$ cat src/rtl/serial_subtractor_pkg.sv
// Shared arithmetic definitions: FSM state encoding and default datapath width.
package arith_pkg;
  localparam int unsigned ARITH_W = 8;

  typedef enum logic [1:0] {
    IDLE = 2'd0,
    RUN  = 2'd1,
    DONE = 2'd2
  } state_e;
endpackage

$ cat src/rtl/serial_subtractor_if.sv
// start/busy/done handshake and operand/result bus of the serial subtractor.
interface serial_subtractor_if
  import arith_pkg::*;
#(
  parameter int unsigned WIDTH = ARITH_W
);
  logic             start;
  logic [WIDTH-1:0] a;
  logic [WIDTH-1:0] b;
  logic             bin;
  logic             busy;
  logic             done;
  logic [WIDTH-1:0] diff;
  logic             bout;
  logic             ovf;

  modport master (
    output start, a, b, bin,
    input  busy, done, diff, bout, ovf
  );

  modport slave (
    input  start, a, b, bin,
    output busy, done, diff, bout, ovf
  );
endinterface

$ cat src/rtl/serial_subtractor_fs.sv
// One-bit full subtractor slice: d = a - b - bin, with borrow out.
module full_subtractor (
  input  logic a,
  input  logic b,
  input  logic bin,
  output logic d,
  output logic bout
);
  assign d    = a ^ b ^ bin;
  assign bout = (~a & b) | (~(a ^ b) & bin);
endmodule

$ cat src/rtl/serial_subtractor.sv
// Bit-serial WIDTH-bit subtractor, LSB first through one registered borrow.
// Result, borrow-out and signed overflow are held from done until the next start.
module serial_subtractor
  import arith_pkg::*;
#(
  parameter int unsigned WIDTH = ARITH_W
) (
  input logic                clk,
  input logic                rst,
  serial_subtractor_if.slave bus
);
  localparam int unsigned CW = $clog2(WIDTH);

  state_e           state;
  state_e           state_next;
  logic [WIDTH-1:0] sa;
  logic [WIDTH-1:0] sb;
  logic [WIDTH-1:0] diff_q;
  logic             br;
  logic [CW-1:0]    cnt;
  logic             a_msb;
  logic             b_msb;
  logic             busy_q;
  logic             done_q;
  logic             bout_q;
  logic             ovf_q;
  logic             d;
  logic             bnext;
  logic             last;

  full_subtractor u_fs (
    .a    (sa[0]),
    .b    (sb[0]),
    .bin  (br),
    .d    (d),
    .bout (bnext)
  );

  assign last = (cnt == CW'(WIDTH - 1));

  always_ff @(posedge clk or posedge rst) begin
    if (rst) state <= IDLE;
    else     state <= state_next;
  end

  always_comb begin
    state_next = state;
    unique case (state)
      IDLE:    if (bus.start) state_next = RUN;
      RUN:     if (last) state_next = DONE;
      DONE:    state_next = IDLE;
      default: state_next = IDLE;
    endcase
  end

  always_ff @(posedge clk or posedge rst) begin
    if (rst) begin
      sa     <= '0;
      sb     <= '0;
      diff_q <= '0;
      br     <= 1'b0;
      cnt    <= '0;
      a_msb  <= 1'b0;
      b_msb  <= 1'b0;
      busy_q <= 1'b0;
      done_q <= 1'b0;
      bout_q <= 1'b0;
      ovf_q  <= 1'b0;
    end else begin
      done_q <= 1'b0;
      unique case (state)
        IDLE: begin
          if (bus.start) begin
            sa     <= bus.a;
            sb     <= bus.b;
            br     <= bus.bin;
            cnt    <= '0;
            a_msb  <= bus.a[WIDTH-1];
            b_msb  <= bus.b[WIDTH-1];
            busy_q <= 1'b1;
          end
        end
        RUN: begin
          sa     <= {1'b0, sa[WIDTH-1:1]};
          sb     <= {1'b0, sb[WIDTH-1:1]};
          diff_q <= {d, diff_q[WIDTH-1:1]};
          br     <= bnext;
          // Final slice: d is the result MSB, so flags are computed from it directly.
          if (last) begin
            done_q <= 1'b1;
            bout_q <= bnext;
            ovf_q  <= (a_msb ^ b_msb) & (d ^ a_msb);
          end else begin
            cnt <= cnt + CW'(1);
          end
        end
        DONE:    busy_q <= 1'b0;
        default: ;
      endcase
    end
  end

  assign bus.busy = busy_q;
  assign bus.done = done_q;
  assign bus.diff = diff_q;
  assign bus.bout = bout_q;
  assign bus.ovf  = ovf_q;
endmodule

$ cat src/flat_wrapper.sv
// flat-port wrapper written by rule: the top's interface ports become plain ports
module serial_subtractor_flat import arith_pkg::*;
#(
  parameter int unsigned WIDTH = ARITH_W
)
  (clk, rst, bus_start, bus_a, bus_b, bus_bin, bus_busy, bus_done, bus_diff, bus_bout, bus_ovf);
  serial_subtractor_if #(.WIDTH(WIDTH)) bus_i ();
  input logic clk;
  input logic rst;
  input wire logic [$bits(bus_i.start)-1:0] bus_start;
  input wire logic [$bits(bus_i.a)-1:0] bus_a;
  input wire logic [$bits(bus_i.b)-1:0] bus_b;
  input wire logic [$bits(bus_i.bin)-1:0] bus_bin;
  output wire logic [$bits(bus_i.busy)-1:0] bus_busy;
  output wire logic [$bits(bus_i.done)-1:0] bus_done;
  output wire logic [$bits(bus_i.diff)-1:0] bus_diff;
  output wire logic [$bits(bus_i.bout)-1:0] bus_bout;
  output wire logic [$bits(bus_i.ovf)-1:0] bus_ovf;
  assign bus_i.start = bus_start;
  assign bus_i.a = bus_a;
  assign bus_i.b = bus_b;
  assign bus_i.bin = bus_bin;
  assign bus_busy = bus_i.busy;
  assign bus_done = bus_i.done;
  assign bus_diff = bus_i.diff;
  assign bus_bout = bus_i.bout;
  assign bus_ovf = bus_i.ovf;
  serial_subtractor #(.WIDTH(WIDTH)) u_core (.clk(clk), .rst(rst), .bus(bus_i));
endmodule
$ cat config.mk
export PLATFORM = asap7
export DESIGN_NAME = serial_subtractor_flat
export DESIGN_NICKNAME = d
export VERILOG_FILES = /design/src/rtl/serial_subtractor_pkg.sv /design/src/rtl/serial_subtractor_if.sv /design/src/rtl/serial_subtractor_fs.sv /design/src/rtl/serial_subtractor.sv /design/src/flat_wrapper.sv
export SDC_FILE = /design/constraint.sdc
export NUM_CORES = 1
export LEC_CHECK = 0
export ABC_AREA = 1
export BUFFER_PORTS_ARGS = -buffer_cell BUFx2_ASAP7_75t_R
export CAP_MARGIN = 15
export CORE_ASPECT_RATIO = 0.75
export CORE_MARGIN = 1
export CORE_UTILIZATION = 30
export CORNER = BC
export CTS_BUF_LIST = BUFx4_ASAP7_75t_R
export DETAILED_ROUTE_END_ITERATION = 12
export PLACE_DENSITY = 0.48
export SKIP_CTS_REPAIR_TIMING = 1
export SYNTH_ARGS = -nofsm -noshare
export SYNTH_HDL_FRONTEND = slang
export SYNTH_SLANG_ARGS = --single-unit
$ cat constraint.sdc
# times in ps, capacitances in fF
create_clock -name clk -period 383 [get_ports clk]
set_clock_uncertainty 15 [all_clocks]
set_input_delay 57.45 -clock clk [delete_from_list [all_inputs] [get_ports clk]]
set_output_delay 57.45 -clock clk [all_outputs]
set_load 1 [all_outputs]
Word-level counts from Yosys, hierarchy flattened
Cells that the tools add are included.
{"block": "classes", "add_sub_neg": 1, "n_eq_ne": 6, "muxes": 16, "bitwise": 10, "n_reduce_logical": 9}
{"op": "$pmux W8 S2", "n": 2}
{"op": "$mux W8", "n": 2}
{"op": "$reduce_and A2 Y1", "n": 5}
{"op": "$mux W3", "n": 2}
{"op": "$pmux W3 S2", "n": 1}
{"op": "$mux W1", "n": 4}
{"op": "$mux W2", "n": 2}
{"op": "$ne A2 B2 Y1 const B", "n": 2}
{"op": "$pmux W1 S2", "n": 2}
{"op": "$pmux W2 S2", "n": 1}
{"op": "$reduce_bool A2 Y1", "n": 2}
{"op": "$xor A1 B1 Y1", "n": 4}
{"op": "$add A3 B1 Y3 const B", "n": 1}
{"op": "$and A1 B1 Y1", "n": 3}
{"op": "$eq A3 B3 Y1 const B", "n": 1}
{"op": "$reduce_and A3 Y1", "n": 1}
{"op": "$eq A2 B1 Y1 const B", "n": 1}
{"op": "$eq A2 B2 Y1 const B", "n": 1}
{"op": "$logic_not A2 Y1", "n": 1}
{"op": "$ne A2 B1 Y1 const B", "n": 1}
{"op": "$not A1 Y1", "n": 2}
{"op": "$or A1 B1 Y1", "n": 1}
{"block": "word_totals", "register_bits": 36, "in_bits": 20, "out_inout_bits": 12, "word_cells": 54}

Longest topological paths before layout
{"block": "depth", "word_depth": 5, "mapped_depth": 6}

By module
From an unflattened synthesis, not the netlist that was laid out.
{"block": "unflattened", "hier_cells": 197, "area_unflattened_um2": 27.731}
{"module": "serial_subtractor", "n_inst": 1, "cells_per_inst": 194, "area_each_um2": 27.381}
{"module": "full_subtractor", "n_inst": 1, "cells_per_inst": 3, "area_each_um2": 0.350}

Worst setup path after synthesis
Ideal clock, no wire load.
{"block": "synth_path", "kind": "reg2reg", "from": "register u_core.sb[0]", "to": "register u_core.ovf_q, in the netlist u_core.bus.ovf", "t_arrival_ps": 144.7, "setup_slack_ps": 208.0, "path_stages_with_launch": 6, "n_path_buf": 0, "synth_period_minus_slack_ps": 175.0, "cell_sequence": "DFFASRHQNx1 -> INVx1 -> FAx1 -> AND3x1 -> NOR2x1 -> OAI21x1"}
{"block": "synth_via", "elab_chain_cells": 4}
{"item": "start: declaration", "line_no": "serial_subtractor.sv:17", "rtl": "logic [WIDTH-1:0] sb;"}
{"item": "start signal: assignment", "line_no": "serial_subtractor.sv:75", "rtl": "sb <= bus.b;"}
{"item": "start signal: assignment", "line_no": "serial_subtractor.sv:85", "rtl": "sb <= {1'b0, sb[WIDTH-1:1]};"}
{"item": "$xor A1 B1 Y1 (2 in series)", "line_no": "serial_subtractor_fs.sv:9", "rtl": "assign d = a ^ b ^ bin;"}
{"item": "via u_core.d", "line_no": "serial_subtractor.sv:27", "rtl": "logic d;"}
{"item": "$xor A1 B1 Y1", "line_no": "serial_subtractor.sv:92", "rtl": "ovf_q <= (a_msb ^ b_msb) & (d ^ a_msb);"}
{"item": "$and A1 B1 Y1", "line_no": "serial_subtractor.sv:92"}
{"item": "end signal: assignment", "line_no": "serial_subtractor.sv:92"}
{"item": "end: declaration", "line_no": "serial_subtractor.sv:26", "rtl": "logic ovf_q;"}
The timed path passes the listed nets, and every way through them passes these cells.
A chain may end at the register's enable or synchronous reset.

Worst setup path in the final report
{"block": "layout_path", "from": "register u_core.state[0]", "to": "register u_core.cnt[1]"}
{"block": "layout_via", "elab_chain_cells": 3}
{"item": "start: declaration", "line_no": "serial_subtractor.sv:14", "rtl": "state_e state;"}
{"item": "start signal: assignment", "line_no": "serial_subtractor.sv:43", "rtl": "else state <= state_next;"}
{"item": "$eq A2 B1 Y1 / $logic_not A2 Y1 (equally long branches)", "line_no": "serial_subtractor.sv:71", "rtl": "unique case (state)"}
{"item": "$ne A2 B2 Y1 (no source line) / $reduce_bool A2 Y1 (equally long branches)"}
{"item": "$reduce_and A3 Y1 (no source line)"}
{"item": "end signal: assignment", "line_no": "serial_subtractor.sv:94", "rtl": "cnt <= cnt + CW'(1);"}
{"item": "end: declaration", "line_no": "serial_subtractor.sv:20", "rtl": "logic [CW-1:0] cnt;"}
Parallel ways exist; a longest one is shown, timed or not.

==> impl_metrics.tcl <==
set metrics [dict create \
    die_h_um 10.3 \
    layout.cells.non_filler 322 \
    clk_pin_slew_ps 17 \
    cp-endpoint "u_core.cnt[1]$_DFFE_PP0P_" \
    cpLargestDelayFamily "simple AND/OR/NAND/NOR gates" \
    die_w_um 13.1 \
    gr-usage-all-layers_pct 4.38 \
    netlist_top_cells_area "DFFASRHQNx1, AOI21x1, NAND2x1" \
    coreArea_sq_um 89.2 \
    grt_start_max_net_pins 37 \
    max_stage_delay_ps 66 \
    critPathBufInv 1 \
    cts_buffer_depth 2 \
    critical_path.slowest_cell "NOR2x2" \
    maxCapViolCount 0 \
    cp.required_ps 396 \
    start_util_pct 30.9 \
    post-synth-top-count-cell "INVx1" \
    place_hpwl_um 312 \
    cp_cell_sequence "NOR2x2 > INVx5 > NOR2x1 > OAI21x1 > NAND2x1" \
    place_inst 313 \
    via_count 1673 \
    drtIter0Drc 47 \
    crit_path_start_kind "flip-flop" \
    rsz0062_at_grt "no" \
    ios 32 \
    critPathKind "flip-flop to flip-flop" \
    finalSetupViolCount 0 \
    irDropWorstVdd_mv 5.36 \
    yosysTopAreaCellShare_pct 49.5 \
    power_density_nw_per_um2 22900 \
    root_buffer "BUFx4" \
    yosysWarningCount 1 \
    worstRegToRegCells 5 \
    ys.flop_type "DFFASRHQNx1" \
    via_per_inst 5.20 \
    cts.htree.levels 2 \
    timing.rr.end "u_core.cnt[1]$_DFFE_PP0P_" \
    holdCritPathClass "primary input to flip-flop" \
    antenna_left 0 \
    yosysSeqAreaShare_pct 49.5 \
    finalCriticalPeriod_ps 233 \
    clock.fmax_mhz 4290 \
    finish.utilization_pct 37.3 \
    numCtsBuffers 5 \
    fp-row-count 30 \
    syn_avg_cell_area_sq_um 0.142 \
    critical_path.max_fanout 36 \
    outcome "complete, no violations" \
    synth_cell_type_count 22 \
    insertion_delay_ps 41 \
    r2r-start "u_core.state[0]$_DFFE_PP0P_" \
    diodes 0 \
    first_pass_iters 2 \
    wl_um 452 \
    cts_sinks 36 \
    end_kind "flip-flop" \
    worst_slew_pin_slew_ps 143 \
    p_leak_nw 14.3 \
    dpl-instance-area_sq_um 32.3 \
    slew-limit-headroom_pct 55.5 \
    cts_tree "built" \
    area_growth_pct 20.7 \
    tns_ps 0 \
    reg2reg_slack_ps 150 \
    cp.arrival_ps 246 \
    layout.nets 282 \
    grt_pass1_vias 1559 \
    gp_congestion 0.511 \
    drc 0 \
    wl_per_cell_um 1.40 \
    synth_area_leader_cell "DFFASRHQNx1" \
    die-area_sq_um 135 \
    path_depth 5 \
    async_reset_ff_share_pct 100 \
    hold_ws_ps 14.3 \
    grt_overflow 0 \
    stdcell_area_sq_um 33.3 \
    io_buffers 31 \
    critPathLaunch "u_core.state[0]$_DFFE_PP0P_" \
    synth_common_cells "INVx1, DFFASRHQNx1, AOI21x1, NAND2x1, AND2x2" \
    syn_inst 194 \
    final_layout_size_suffix_gt1_share_pct 23.3 \
    syn_area_sq_um 27.6 \
    grt_pass1_wl_um 738 \
    maxSlewViolCount 0 \
    hold_viol 0 \
    ys_ff_latch 36 \
    period_share_pct 60.9 \
]
## registers in the layout, summed over array words and instances, names as in the netlist
register / cells
u_core.state: 2
u_core.bus.done: 1
u_core.sb: 8
u_core.br: 1
u_core.bus.bout: 1
u_core.sa: 8
u_core.bus.diff: 8
u_core.bus.busy: 1
u_core.bus.ovf: 1
u_core.cnt: 3
u_core.a_msb: 1
u_core.b_msb: 1
## how the worst min path moves through the flow
stage | end | start | depth (start not counted) | slack (ps)
2_1_floorplan | u_core.cnt[2]$_DFFE_PP0P_ | u_core.cnt[2]$_DFFE_PP0P_ | 1 | 28
3_3_place_gp | u_core.cnt[2]$_DFFE_PP0P_ | u_core.cnt[2]$_DFFE_PP0P_ | 1 | 31
3_5_place_dp | u_core.cnt[2]$_DFFE_PP0P_ | u_core.cnt[2]$_DFFE_PP0P_ | 1 | 31
4_1_cts | u_core.a_msb$_DFFE_PP0P_ | bus_a[7] | 2 | 14
5_1_grt | u_core.a_msb$_DFFE_PP0P_ | bus_a[7] | 2 | 13
6_report | u_core.b_msb$_DFFE_PP0P_ | bus_b[7] | 2 | 14
## cells by family after synthesis
logic type               count (synthesis)  share of synthesized area [%]
AND/OR/NAND/NOR                         60                           20.2
other                                    1                          0.159
adder cells (fa/ha/maj)                  1                          0.740
AO/OA/AOI/OAI                           49                           19.6
buffers and inverters                   47                           9.83
flip-flops                              36                           49.5
## cells in the final DEF (no fill, tap or decap)
cell         count
TIEHIx1         36
NOR3x1           2
DFFASRHQNx1     36
BUFx12f          1
NOR2x2           2
AO21x2           1
NOR2x1          13
BUFx2           31
INVx5            1
AOI21x1         32
AND2x2          15
NAND2x2          1
BUFx4            7
AO22x1           2
INVx3            1
INVx1           38
OAI21x1          3
AO21x1          11
NAND2x1         26
INVx2            1
AND3x1           1
FAx1             1
## final cells by class
class | instances | area, sq um
clock buffer | 7 | 0.714
multi-input combinational | 110 | 11.2
tie | 36 | 1.57
fill | 452 | 55.9
sequential | 36 | 13.6
timing repair buffer | 32 | 2.52
inverter | 40 | 1.84
clock inverter | 1 | 0.0583
tap | 60 | 1.75
## per-layer routing
layer / track usage [%] / routed length (um) / vias to the layer above
M3: 6.94 / 186 / 47
M6: 0 / 0 / 0
M4: 2.42 / 38 / 17
M2: 11.1 / 212 / 926
M7: 0 / 0 / -
M5: 1.45 / 14 / 0
M1: - / - / 683
## power by group
| part | switching [mW] | total [mW] | internal (mW) |
|---|---|---|---|
| Sequential | 0.0475 | 0.281 | 0.234 |
| Clock | 0.0473 | 0.0917 | 0.0444 |
| Combinational | 0.232 | 0.390 | 0.158 |
## metrics by stage
| step | total power, mW | setup WS, ps |
|---|---|---|
| 5_1_grt | 0.799 | 137 |
| 3_5_place_dp | 0.680 | 152 |
| 2_1_floorplan | 0.642 | 208 |
| 6_report | 0.763 | 150 |
| 3_3_place_gp | 0.680 | 155 |
| 4_1_cts | 0.772 | 150 |
Power figures use the tool's default switching activity.
